File: config.mk
export PLATFORM = ihp-sg13g2
export DESIGN_NAME = cus43_tile_pixel_gen_flat
export DESIGN_NICKNAME = d
export VERILOG_FILES = /design/src/rtl/cus43_tile_pixel_gen_pkg.sv /design/src/rtl/cus43_tile_pixel_gen_if.sv /design/src/rtl/cus43_tile_pixel_gen_layer_shifter.sv /design/src/rtl/cus43_tile_pixel_gen.sv /design/src/flat_wrapper.sv
export SDC_FILE = /design/constraint.sdc
export NUM_CORES = 1
export LEC_CHECK = 0
export ABC_AREA = 1
export ABC_CLOCK_PERIOD_IN_PS = 950
export BUFFER_PORTS_ARGS = -buffer_cell sg13g2_buf_2
export CORE_MARGIN = 20
export CORE_UTILIZATION = 52
export CTS_CLUSTER_SIZE = 6
export DETAILED_ROUTE_END_ITERATION = 16
export HOLD_SLACK_MARGIN = 0.12
export PLACE_DENSITY = 0.77
export SLEW_MARGIN = 10
export SYNTH_ARGS = -nofsm -noshare
export SYNTH_HDL_FRONTEND = slang
export SYNTH_SLANG_ARGS = --single-unit
export TNS_END_PERCENT = 1
File: constraint.sdc
create_clock -name i_clk -period 0.95 [get_ports i_clk]
set_input_delay 0.0475 -clock i_clk [delete_from_list [all_inputs] [get_ports i_clk]]
set_output_delay 0.0475 -clock i_clk [all_outputs]
set_load 0.02 [all_outputs]
File: src/rtl/cus43_tile_pixel_gen_pkg.sv
// Shared constants, the per-layer pixel type and the ROM plane unpacker
// used by the CUS43 tile pixel generator.
package cus43_pkg;

  localparam int PIX_W      = 3;
  localparam int PIX_PER_LD = 4;
  localparam int ATTR_W     = 6;
  localparam int CNT_W      = 3;
  localparam logic [PIX_W-1:0] TRANSP = 3'd7;

  typedef struct packed {
    logic [ATTR_W-1:0] attr;
    logic [PIX_W-1:0]  pix;
    logic              opaque;
  } layer_pix_t;

  typedef logic [PIX_PER_LD-1:0][PIX_W-1:0] pix_row_t;

  // Pixel k of a load: bit2 from GDP, bits 1:0 from the two GD nibbles.
  function automatic logic [PIX_W-1:0] unpack_pix(input logic [7:0] gd,
                                                  input logic [3:0] gdp,
                                                  input logic [1:0] k);
    unpack_pix = {gdp[2'd3 - k], gd[3'd7 - {1'b0, k}], gd[{1'b0, 2'd3 - k}]};
  endfunction

endpackage

File: src/rtl/cus43_tile_pixel_gen_if.sv
// Load bus from the CUS42 address generator plus the CPU register port.
// master = driver side (address generator / CPU), slave = pixel generator.
interface cus43_tile_pixel_gen_if;
  import cus43_pkg::*;

  logic              ha2;
  logic              hb2;
  logic [7:0]        gd;
  logic [3:0]        gdp;
  logic [ATTR_W-1:0] attr;
  logic              flip;
  logic              nlatch;
  logic [2:0]        ca;
  logic [7:0]        cd;

  modport master (output ha2, hb2, gd, gdp, attr, flip, nlatch, ca, cd);
  modport slave  (input  ha2, hb2, gd, gdp, attr, flip, nlatch, ca, cd);

endinterface

File: src/rtl/cus43_tile_pixel_gen_layer_shifter.sv
// One scroll layer: 4-pixel shift register, 1-entry hold buffer, sticky underrun.
// Optional CUS43_FLIP_EN reverses pixel order of a load when FLIP is high at capture.
module cus43_layer_shifter
  import cus43_pkg::*;
(
  input  logic              i_clk,
  input  logic              i_rst_n,
  input  logic              i_load,
  input  logic [7:0]        i_gd,
  input  logic [3:0]        i_gdp,
  input  logic [ATTR_W-1:0] i_attr,
  input  logic              i_flip,
  output layer_pix_t        o_pix,
  output logic              o_underrun
);

  pix_row_t          r_sr;
  pix_row_t          r_hold;
  pix_row_t          w_row;
  logic [ATTR_W-1:0] r_sr_attr;
  logic [ATTR_W-1:0] r_hold_attr;
  logic [CNT_W-1:0]  r_count;
  logic              r_hold_vld;
  logic              r_loaded;
  logic              r_underrun;
  logic              w_last;
  logic              w_xfer;
  logic              w_starved;

`ifdef CUS43_FLIP_EN
  always_comb begin
    w_row = '0;
    for (int k = 0; k < PIX_PER_LD; k++) begin
      if (i_flip) w_row[k] = unpack_pix(i_gd, i_gdp, 2'(PIX_PER_LD - 1 - k));
      else        w_row[k] = unpack_pix(i_gd, i_gdp, 2'(k));
    end
  end
`else
  logic w_unused_flip;
  assign w_unused_flip = i_flip;

  always_comb begin
    w_row = '0;
    for (int k = 0; k < PIX_PER_LD; k++) begin
      w_row[k] = unpack_pix(i_gd, i_gdp, 2'(k));
    end
  end
`endif

  // count 1 means the last pixel leaves on this edge, so a refill lands without a bubble
  assign w_last    = (r_count <= CNT_W'(1));
  assign w_xfer    = w_last && r_hold_vld;
  assign w_starved = (r_count == '0) && !r_hold_vld && r_loaded;

  always_ff @(posedge i_clk or negedge i_rst_n) begin
    if (!i_rst_n) begin
      r_sr        <= '0;
      r_hold      <= '0;
      r_sr_attr   <= '0;
      r_hold_attr <= '0;
      r_count     <= '0;
      r_hold_vld  <= 1'b0;
      r_loaded    <= 1'b0;
      r_underrun  <= 1'b0;
    end else begin
      if (w_xfer) begin
        r_sr       <= r_hold;
        r_sr_attr  <= r_hold_attr;
        r_count    <= CNT_W'(PIX_PER_LD);
        r_hold_vld <= i_load;
        if (i_load) begin
          r_hold      <= w_row;
          r_hold_attr <= i_attr;
        end
      end else if (i_load && w_last) begin
        r_sr      <= w_row;
        r_sr_attr <= i_attr;
        r_count   <= CNT_W'(PIX_PER_LD);
      end else begin
        if (r_count != '0) begin
          r_sr    <= r_sr >> PIX_W;
          r_count <= r_count - CNT_W'(1);
        end
        if (i_load) begin
          r_hold      <= w_row;
          r_hold_attr <= i_attr;
          r_hold_vld  <= 1'b1;
        end
      end
      if (i_load)    r_loaded   <= 1'b1;
      if (w_starved) r_underrun <= 1'b1;
    end
  end

  always_comb begin
    o_pix.attr   = r_sr_attr;
    o_pix.pix    = TRANSP;
    o_pix.opaque = 1'b0;
    if (r_count != '0) begin
      o_pix.pix    = r_sr[0];
      o_pix.opaque = (r_sr[0] != TRANSP);
    end
  end

  assign o_underrun = r_underrun;

endmodule

File: src/rtl/cus43_tile_pixel_gen.sv
// CUS43 tile pixel generator: two layer shifters, CPU priority latch and
// registered priority/transparency mix. Optional feature macro: CUS43_FLIP_EN.
module cus43_tile_pixel_gen
  import cus43_pkg::*;
(
  input  logic                     i_clk,
  input  logic                     i_rst_n,
  cus43_tile_pixel_gen_if.slave    i_bus,
  output logic [ATTR_W+PIX_W-1:0]  o_dot,
  output logic [2:0]               o_dot_pri,
  output logic                     o_dot_opq,
  output logic [1:0]               o_underrun
);

  logic [1:0][2:0]          r_pri;
  logic                     r_started;
  layer_pix_t               w_l0;
  layer_pix_t               w_l1;
  layer_pix_t               w_top;
  layer_pix_t               w_oth;
  logic [2:0]               w_top_pri;
  logic [2:0]               w_oth_pri;
  logic [ATTR_W+PIX_W-1:0]  w_dot;
  logic [2:0]               w_pri;
  logic                     w_opq;
  logic                     w_und0;
  logic                     w_und1;
  logic [4:0]               w_unused_cd;

  assign w_unused_cd = {i_bus.cd[7:4], i_bus.cd[0]};

  cus43_layer_shifter u_layer0 (
    .i_clk      (i_clk),
    .i_rst_n    (i_rst_n),
    .i_load     (i_bus.ha2),
    .i_gd       (i_bus.gd),
    .i_gdp      (i_bus.gdp),
    .i_attr     (i_bus.attr),
    .i_flip     (i_bus.flip),
    .o_pix      (w_l0),
    .o_underrun (w_und0)
  );

  cus43_layer_shifter u_layer1 (
    .i_clk      (i_clk),
    .i_rst_n    (i_rst_n),
    .i_load     (i_bus.hb2),
    .i_gd       (i_bus.gd),
    .i_gdp      (i_bus.gdp),
    .i_attr     (i_bus.attr),
    .i_flip     (i_bus.flip),
    .o_pix      (w_l1),
    .o_underrun (w_und1)
  );

  always_ff @(posedge i_clk or negedge i_rst_n) begin
    if (!i_rst_n) begin
      r_pri <= '0;
    end else if (!i_bus.nlatch && i_bus.ca[1:0] == 2'b01) begin
      r_pri[i_bus.ca[2]] <= i_bus.cd[3:1];
    end
  end

  always_comb begin
    if (r_pri[0] >= r_pri[1]) begin
      w_top     = w_l0;
      w_oth     = w_l1;
      w_top_pri = r_pri[0];
      w_oth_pri = r_pri[1];
    end else begin
      w_top     = w_l1;
      w_oth     = w_l0;
      w_top_pri = r_pri[1];
      w_oth_pri = r_pri[0];
    end
    w_dot = {w_top.attr, TRANSP};
    w_pri = w_top_pri;
    w_opq = 1'b0;
    if (w_top.opaque) begin
      w_dot = {w_top.attr, w_top.pix};
      w_opq = 1'b1;
    end else if (w_oth.opaque) begin
      w_dot = {w_oth.attr, w_oth.pix};
      w_pri = w_oth_pri;
      w_opq = 1'b1;
    end
  end

  // The dot register holds its reset value until the first load after reset.
  always_ff @(posedge i_clk or negedge i_rst_n) begin
    if (!i_rst_n) begin
      r_started <= 1'b0;
      o_dot     <= '0;
      o_dot_pri <= '0;
      o_dot_opq <= 1'b0;
    end else begin
      if (i_bus.ha2 || i_bus.hb2) r_started <= 1'b1;
      if (r_started) begin
        o_dot     <= w_dot;
        o_dot_pri <= w_pri;
        o_dot_opq <= w_opq;
      end
    end
  end

  assign o_underrun = {w_und1, w_und0};

endmodule

File: src/flat_wrapper.sv
// flat-port wrapper written by rule: the top's interface ports become plain ports
module cus43_tile_pixel_gen_flat import cus43_pkg::*;
  (i_clk, i_rst_n, o_dot, o_dot_pri, o_dot_opq, o_underrun, i_bus_ha2, i_bus_hb2, i_bus_gd, i_bus_gdp, i_bus_attr, i_bus_flip, i_bus_nlatch, i_bus_ca, i_bus_cd);
  cus43_tile_pixel_gen_if i_bus_i ();
  input  logic i_clk;
  input  logic i_rst_n;
  output logic [ATTR_W+PIX_W-1:0] o_dot;
  output logic [2:0] o_dot_pri;
  output logic o_dot_opq;
  output logic [1:0] o_underrun;
  input wire logic [$bits(i_bus_i.ha2)-1:0] i_bus_ha2;
  input wire logic [$bits(i_bus_i.hb2)-1:0] i_bus_hb2;
  input wire logic [$bits(i_bus_i.gd)-1:0] i_bus_gd;
  input wire logic [$bits(i_bus_i.gdp)-1:0] i_bus_gdp;
  input wire logic [$bits(i_bus_i.attr)-1:0] i_bus_attr;
  input wire logic [$bits(i_bus_i.flip)-1:0] i_bus_flip;
  input wire logic [$bits(i_bus_i.nlatch)-1:0] i_bus_nlatch;
  input wire logic [$bits(i_bus_i.ca)-1:0] i_bus_ca;
  input wire logic [$bits(i_bus_i.cd)-1:0] i_bus_cd;
  assign i_bus_i.ha2 = i_bus_ha2;
  assign i_bus_i.hb2 = i_bus_hb2;
  assign i_bus_i.gd = i_bus_gd;
  assign i_bus_i.gdp = i_bus_gdp;
  assign i_bus_i.attr = i_bus_attr;
  assign i_bus_i.flip = i_bus_flip;
  assign i_bus_i.nlatch = i_bus_nlatch;
  assign i_bus_i.ca = i_bus_ca;
  assign i_bus_i.cd = i_bus_cd;
  cus43_tile_pixel_gen u_core (.i_clk(i_clk), .i_rst_n(i_rst_n), .i_bus(i_bus_i), .o_dot(o_dot), .o_dot_pri(o_dot_pri), .o_dot_opq(o_dot_opq), .o_underrun(o_underrun));
endmodule
# After elaboration in Yosys (flattened, before gate mapping)
# Index checks and enable logic that the tools add are counted.
# op_classes
n_mux,49
n_lt_le_gt_ge,5
n_reduce_logical,26
n_addsub,2
eq_ne,5
# op_table
op,count
$mux 12,12
$mux 6,10
$mux 3,11
$mux 10,2
$mux 9,2
$reduce_bool 3->1,4
$logic_and 1x1->1,10
$mux 1,8
$mux 4,2
$reduce_bool 2->1,4
$bwmux 6,1
$le 3x1->1 const B,2
$logic_not 3->1,2
$ne 3x3->1 const B,2
$sub 3x1->3 const B,2
$ne 2x2->1 const B,2
$reduce_and 2->1,2
$demux 3 s1,1
$ge 3x3->1,1
$logic_not 1->1,3
$eq 2x1->1 const B,1
$lt 1x2->1 const B,1
$ge 1x1->1 const B,1
$logic_or 1x1->1,1
# word_totals
regBits,104
output_inout_bits,15
elab_cells,121

# Logic depth before layout (Yosys ltp)
# Gate-level depths: netlist (run 1).
# depth
depth_word,5
mapped_depth,10
ltp_nobuf,10

# Hierarchy
# Synthesis (run 1) repeated with hierarchy kept, for this count alone.
# hier_totals
hier_cells,638
area_unflattened_um2,9812.3
# modules_own_cells
mod,seq_area_each_um2,n_inst,area_per_inst_um2,cells_per_inst
cus43_layer_shifter,2057.5,2,3897.3,248
cus43_tile_pixel_gen,979.8,1,2017.6,142

# Least setup slack after synthesis (run 1)
# No wires, ideal clock.
# synth_timing
path_kind,register to register
start,reg u_core.u_layer0.r_count[1]
end,reg u_core.o_dot[3]
path_slack_ns,-0.090
required_ns,0.833
n_path_buf,0
t_arrival_ns,0.922
synth_period_minus_slack_ns,1.040
path_stages_with_launch,10
setup_ns,0.117
path_cell_list,dfrbpq_1 > nor2_2 > inv_4 > o21ai_1 > nand3_1 > nand2_2 > nand2_2 > nand2_1 > nand3_1 > nand2_1
# synth_via
elab_chain_cells,5
word_cells_on_any_way,6
classes_between,mux: 5; reduce/logical: 1
# synth_rtl
element,line,text
start: declaration,cus43_tile_pixel_gen_layer_shifter.sv:22,logic [CNT_W-1:0] r_count;
start signal: assignment,cus43_tile_pixel_gen_layer_shifter.sv:69,r_count <= CNT_W'(PIX_PER_LD);
start signal: assignment,cus43_tile_pixel_gen_layer_shifter.sv:78,r_count <= CNT_W'(PIX_PER_LD);
start signal: assignment,cus43_tile_pixel_gen_layer_shifter.sv:82,r_count <= r_count - CNT_W'(1);
$reduce_bool 3->1 *,cus43_tile_pixel_gen_layer_shifter.sv:99,if (r_count != '0) begin
$mux 4 *,cus43_tile_pixel_gen_layer_shifter.sv:99,
$mux 10,cus43_tile_pixel_gen.sv:65,if (r_pri[0] >= r_pri[1]) begin
$mux 9,cus43_tile_pixel_gen.sv:82,end else if (w_oth.opaque) begin
$mux 9 *,cus43_tile_pixel_gen.sv:79,if (w_top.opaque) begin
end signal: assignment,cus43_tile_pixel_gen.sv:99,o_dot <= w_dot;
end: declaration,cus43_tile_pixel_gen.sv:9,"output logic [ATTR_W+PIX_W-1:0] o_dot,"
# Every way passes the cells marked *; elsewhere a longest branch is shown, timed or not.
# A chain may end at the register's enable or synchronous reset.

# Final worst setup path (run 1)
# layout_timing
start,reg u_core.u_layer1.r_count[1]
end,reg u_core.o_dot[4]
# layout_via
elab_chain_cells,5
word_cells_on_any_way,6
classes_between,mux: 5; reduce/logical: 1
# layout_rtl
element,line
start: declaration,cus43_tile_pixel_gen_layer_shifter.sv:22
start signal: assignment,cus43_tile_pixel_gen_layer_shifter.sv:69
start signal: assignment,cus43_tile_pixel_gen_layer_shifter.sv:78
start signal: assignment,cus43_tile_pixel_gen_layer_shifter.sv:82
$reduce_bool 3->1 *,cus43_tile_pixel_gen_layer_shifter.sv:99
$mux 4 *,cus43_tile_pixel_gen_layer_shifter.sv:99
$mux 10,cus43_tile_pixel_gen.sv:65
$mux 9,cus43_tile_pixel_gen.sv:82
$mux 9 *,cus43_tile_pixel_gen.sv:79
# Marks and branches as above.

==> flow_summary.toml, run 1 <==
[clock_tree]
tritoncts_clock_tree = "done"
clock_path_buffers = 2
ctsRootBufferMaster = "sg13g2_buf_4"
clock-sinks = 104
htree_depth = 4
clkTransAtPathRegs_ns = 0.04
clock_latency_ns = 0.34
number_of_buffers_created_by_cts = 17

[route]
dr.first_iter.drc_count = 189
post_drt_via_cell_ratio = 5.973
wl_metal3_um = 6544
wl_um = 16230
route.detailed.drc = 0
final_antenna_violating_net_count = 0
route.layer.metal2.wl_um = 9148
num_vias = 4032
firstDrtPassIters = 4
avgRoutedWirePerCell_um = 24.04
metal4_length_um = 536

[setup_path]
rrSetupSlack_ns = -0.16
crit_fanout = 5
worst-r2r-cell-count = 9
worstPathArrival_ns = 1.34
crit-reg2reg-capture = "u_core.o_dot[4]"
critical_path.startpoint_type = "flip-flop"
worst_r2r_startpoint = "u_core.u_layer1.r_count[1]"
critPathKind = "reg -> reg"
worst_ep_required_time_ns = 1.17
setup.worst_path.end_class = "flip-flop"

[timing]
fmaxAchievable_mhz = 899.5
fin_hold_ws_ns = 0.1788
finClkSkew_ns = 0.007930
timing.slew.headroom = 0.9080
min_period_over_period = 1.170
rsz0062_at_grt = "yes"
report.final.hold_viol_count = 0
timing.final.max_slew_violations = 0
layout_min_cycle_time_ns = 1.112
timing.final.ws_setup_ns = -0.1617
final-setup-viol-count = 67
worstMarginPinSlew_ns = 0.2307
fanout_violations = 1

[min_path]
worstHoldEndpoint = "u_core.r_pri[5]"
hp-start = "i_bus_nlatch"
holdPathStages = 5
min-delay-path-class = "in -> reg"

[power]
p_leak_uw = 0.4021
p_per_area_nw_per_um2 = 1421
vdd.ir_drop.worst_mv = 15.51

[place]
pre_cts_ws_ns = -0.1661
routabilityCongestion = 0.5084
port_buffers = 43
place.detailed.hpwl_um = 12090

[synthesis]
yosysMostFrequentCell = "sg13g2_dfrbpq_1"
synthesis.area_um2 = 8455
sequential_share_of_the_synthesized_area = 0.6027
postSynthRegisterBits = 104
total_nets_after_synthesis = 509
syn-instance-count = 474
synth_area_leaders = "sg13g2_dfrbpq_1 60%, sg13g2_nand2_1 8.5%, sg13g2_mux2_1 6.4%"
post-synth-top-area-fraction = 0.6027
post_synth_most_frequent_cells = "104 x sg13g2_dfrbpq_1, 99 x sg13g2_nand2_1, 49 x sg13g2_inv_1"
syn_avg_cell_area_um2 = 17.84
ys_dominant_reg_cell = "sg13g2_dfrbpq_1"
yosys_warnings = 1
yosys.area.top_type = "sg13g2_dfrbpq_1"
synth.lib_cells_used.distinct = 21

[floorplanning]
floorplan.die_area_um2 = 28060
design.portCount = 50
starting_utilization_of_the_core_area = 0.5329
nWellTaps = 0
die_height_um = 167.5
fp.coreArea_um2 = 15870
rows = 33
die_w_um = 167.5

[global_routing]
grt_antenna_before_repair = 0
grt.overflow.total = 0
grt_max_degree = 17
vias_in_the_first_global_route = 4127
global_route_wire_length_before_repair_um = 26320
grt_use_total = 0.08074

[cells_and_area]
layout.core_utilization = 0.6915
design.final.nets = 697
diodes = 0
fraction_of_layout_cells_with_a_size_suffix_above_1 = 0.2133
area_growth_pct = 29.76
fillers = 678

[outcome]
status = "complete, but fails checks"
failed_checks = "max-fanout violations, negative setup slack"

[flow_run]
max-cap-violations = 0
[state kept, by name (all words and copies together), names as in the netlist, 3 cells and up]
| name | flops |
|---|---|
| u_core.u_layer1.r_sr_attr | 6 |
| u_core.u_layer0.r_hold_attr | 6 |
| u_core.u_layer1.r_count | 3 |
| u_core.u_layer0.r_sr | 12 |
| u_core.u_layer0.r_hold | 12 |
| u_core.u_layer1.r_hold_attr | 6 |
| u_core.o_dot_pri | 3 |
| u_core.u_layer0.r_count | 3 |
| u_core.u_layer1.r_hold | 12 |
| u_core.u_layer1.r_sr | 12 |
| u_core.o_dot | 9 |
| u_core.r_pri | 6 |
| u_core.u_layer0.r_sr_attr | 6 |
[stage by stage]
step           instances  TNS (ns)  total power, µW  instance area [µm²]
5_1_grt              675    -8.544            16350                10970
2_1_floorplan        474    -2.204            10790                 8464
6_report             675    -3.421            15590                10970
3_5_place_dp         609    -5.025            12630                 9667
3_3_place_gp         609    -2.772            12400                 9667
4_1_cts              674    -2.629            15470                10860
[worst max-delay path: stages, from the launching register on]
cell	delay (ns)
sg13g2_dfrbpq_2	0.19
sg13g2_nor2_2	0.07
sg13g2_inv_2	0.04
sg13g2_o21ai_1	0.17
sg13g2_buf_2	0.14
sg13g2_nand2_2	0.08
sg13g2_buf_4	0.11
sg13g2_nand3_1	0.04
sg13g2_nand3_1	0.10
sg13g2_nand2_1	0.05
[logic make-up after synthesis]
family          synth area share
simple gates              0.1736
flops                     0.6027
compound gates            0.1018
buf+inv                  0.05409
mux                      0.06439
xor+xnor                0.003434
[metal layers]
layer,vias to the layer above,track usage,share of wire
Metal5,-,0,0
Metal1,2078,-,-
Metal4,0,0.0008112,0.033
Metal3,96,0.1175,0.40
Metal2,1858,0.2169,0.56
[area by class of cell]
cell class	count	area, µm²	area share
Multi-Input combinational cell	298	2979	0.2715
Timing Repair Buffer	188	2090	0.1905
Clock inverter	8	43.55	0.003969
Inverter	53	315.7	0.02877
Clock buffer	24	442.7	0.04035
Sequential cell	104	5100	0.4649
[worst max path at each step]
| stage | slack, ns | endpoint | from |
|---|---|---|---|
| after floorplan | -0.07 | u_core.o_dot[3] | u_core.u_layer0.r_count[1] |
| after global placement | -0.10 | u_core.o_dot[0] | u_core.u_layer1.r_count[1] |
| after detailed placement | -0.17 | u_core.o_dot[7] | u_core.u_layer0.r_count[2] |
| after CTS | -0.15 | u_core.o_dot[4] | u_core.u_layer0.r_count[2] |
| after global routing | -0.29 | u_core.o_dot[4] | u_core.u_layer0.r_count[2] |
| final | -0.16 | u_core.o_dot[4] | u_core.u_layer1.r_count[1] |
[power by group]
part	switching [µW]	internal, µW	total (µW)
registers	491	7940	8430
logic	2490	2210	4700
clock network	1080	1380	2460
[cells in the final DEF (no fill, tap or decap), drive strengths merged]
cell	Yosys	layout
o21ai	16	16
dfrbpq	104	104
mux2	30	30
a221oi	8	8
dlygate4sd2	0	2
buf	19	182
dlygate4sd3	0	28
nor3	1	1
xor2	2	2
nand3	47	47
nand2	103	103
inv	53	61
nand2b	5	5
a21oi	15	15
a22oi	38	38
a21o	4	4
nor2	29	29
[timing repair]
action / CTS / global route
hold buffers: 30 / 0
pin swaps: 7 / 3
setup buffers: 3 / 1
endpoints found under the setup margin: 84 / 92
hold endpoints to repair: 114 / 0
resized for setup: 31 / 27
(Power assumes the default switching activity.)
==> inputs of run 2 (changes only) <==
--- a/config.mk
+++ b/config.mk
@@ -15,3 +15,3 @@
 export HOLD_SLACK_MARGIN = 0.12
-export PLACE_DENSITY = 0.77
+export PLACE_DENSITY = 0.74
 export SLEW_MARGIN = 10
==> constraint.sdc (replaced) <==
create_clock -name i_clk -period 0.95 [get_ports i_clk]
set_input_delay 0.1425 -clock i_clk [delete_from_list [all_inputs] [get_ports i_clk]]
set_output_delay 0.1425 -clock i_clk [all_outputs]
set_load 0.02 [all_outputs]
==> flow_summary.toml, run 2 (same netlist as run 1, synthesis figures left out) <==
[setup_path]
worstPathArrival_ns = 1.34
setup.worst_path.end_class = "flip-flop"
worst_setup_path_endpoint = "u_core.o_dot[4]"
crit-reg2reg-capture = "u_core.o_dot[4]"
critical_path.startpoint_type = "flip-flop"
critPathKind = "reg -> reg"
cp-startpoint = "u_core.u_layer0.r_count[2]"
worst-r2r-cell-count = 10
worst_r2r_startpoint = "u_core.u_layer0.r_count[2]"
worst_ep_required_time_ns = 1.17
rrSetupSlack_ns = -0.16
crit_fanout = 5

[flow_run]
max-cap-violations = 0

[power]
p_per_area_nw_per_um2 = 1423
power_uw = 15460
p_leak_uw = 0.3990
vdd.ir_drop.worst_mv = 17.82

[min_path]
min-delay-path-class = "in -> async"

[floorplanning]
fp.coreArea_um2 = 15870
nWellTaps = 0
rows = 33
die_height_um = 167.5
starting_utilization_of_the_core_area = 0.5329
die_w_um = 167.5
design.portCount = 50
floorplan.die_area_um2 = 28060

[cells_and_area]
layout.cells.most_common = "sg13g2_dfrbpq_1"
finish.cell_count_without_fillers = 670
diodes = 0
most-common-layout-cells = "99 x sg13g2_dfrbpq_1, 90 x sg13g2_nand2_1, 78 x sg13g2_buf_1"
design.final.nets = 692
layout.core_utilization = 0.6851
area_growth_pct = 28.56
fraction_of_layout_cells_with_a_size_suffix_above_1 = 0.2149

[global_routing]
grt_max_degree = 17
grt.overflow.total = 0
global_route_wire_length_before_repair_um = 26220
grt_use_total = 0.08035
vias_in_the_first_global_route = 4125
grt_antenna_before_repair = 0

[clock_tree]
clock-sinks = 104
clkTransAtPathRegs_ns = 0.04
ctsRootBufferMaster = "sg13g2_buf_4"
number_of_buffers_created_by_cts = 17
tritoncts_clock_tree = "done"
clock_latency_ns = 0.34
clock_path_buffers = 2
htree_depth = 4

[outcome]
failed_checks = "max-fanout violations, negative setup slack"
status = "complete, but fails checks"

[place]
place.detailed.hpwl_um = 11820
port_buffers = 43
routabilityCongestion = 0.4992
place_inst = 608

[timing]
layout_min_cycle_time_ns = 1.114
worstMarginPinSlew_ns = 0.2419
fanout_violations = 1
rsz0062_at_grt = "yes"
timing.final.max_slew_violations = 0
timing.slew.headroom = 0.9035
final-setup-viol-count = 67
min_period_over_period = 1.173
finClkSkew_ns = 0.004606
report.final.hold_viol_count = 0
final.setup.tns_ns = -3.965
fmaxAchievable_mhz = 897.3
timing.final.ws_setup_ns = -0.1644

[route]
dr.first_iter.drc_count = 202
firstDrtPassIters = 4
wl_um = 16280
num_vias = 3979
route.detailed.drc = 0
final_antenna_violating_net_count = 0
post_drt_via_cell_ratio = 5.939
avgRoutedWirePerCell_um = 24.30
run 2: worst max-delay path, cell delays in order (launching register included):
cell and delay (ns):
sg13g2_dfrbpq_1 0.18, sg13g2_nor2_2 0.09, sg13g2_inv_4 0.04, sg13g2_o21ai_1 0.09
sg13g2_buf_2 0.11, sg13g2_nand3_1 0.11, sg13g2_nand2_2 0.08, sg13g2_buf_4 0.11
sg13g2_nand3_1 0.09, sg13g2_nand3_1 0.06, sg13g2_nand2_1 0.04
run 2: layout make-up:
class                           instances  area, µm²
Sequential cell                       104       5104
Fill cell                             729       4997
Multi-Input combinational cell        298       2970
Timing Repair Buffer                  183       1990
Clock buffer                           24      442.7
Inverter                               53      319.3
Clock inverter                          8      43.55
run 2: through the flow:
| step | cell area, µm² | hold WS [ns] | setup slack (ns) |
|---|---|---|---|
| after floorplan | 8464 | 0.2395 | -0.07264 |
| after global placement | 9683 | 0.2743 | -0.1339 |
| after detailed placement | 9683 | 0.2773 | -0.1834 |
| after CTS | 10760 | 0.1436 | -0.1678 |
| after global routing | 10870 | 0.1326 | -0.2576 |
| final | 10870 | 0.1606 | -0.1644 |
run 2: report_power, final:
group / internal [µW] / total [µW] / switching, µW
clock network: 1380 / 2460 / 1080
registers: 7940 / 8430 / 487
logic: 2150 / 4570 / 2420
run 2: layer usage:
metal | vias up | routed length, µm | GRT usage | share of wire
Metal1 | 2064 | - | - | -
Metal2 | 1832 | 9322 | 0.2161 | 0.57
Metal3 | 83 | 6492 | 0.1162 | 0.40
Metal4 | 0 | 465 | 0.001622 | 0.029
Metal5 | - | 0 | 0 | 0
run 2: how the worst min path moves through the flow:
| stage | from | endpoint | slack (ns) |
|---|---|---|---|
| 2_1_floorplan | i_rst_n | u_core.o_dot[0] | 0.24 |
| 3_3_place_gp | u_core.u_layer1.o_underrun | u_core.u_layer1.o_underrun | 0.27 |
| 3_5_place_dp | u_core.u_layer1.o_underrun | u_core.u_layer1.o_underrun | 0.28 |
| 4_1_cts | i_bus_hb2 | u_core.u_layer1.r_hold_vld | 0.14 |
| 5_1_grt | i_rst_n | u_core.u_layer0.r_hold_attr[2] | 0.13 |
| 6_report | i_rst_n | u_core.u_layer0.r_hold_attr[2] | 0.16 |
run 2: repair_timing:
| item | in CTS | in global routing |
|---|---|---|
| pin swaps | 5 | 5 |
| setup endpoints to repair | 85 | 91 |
| resized for setup | 29 | 28 |
| hold endpoints to repair | 79 | 0 |
| setup buffers | 2 | 1 |
| hold buffers | 27 | 0 |
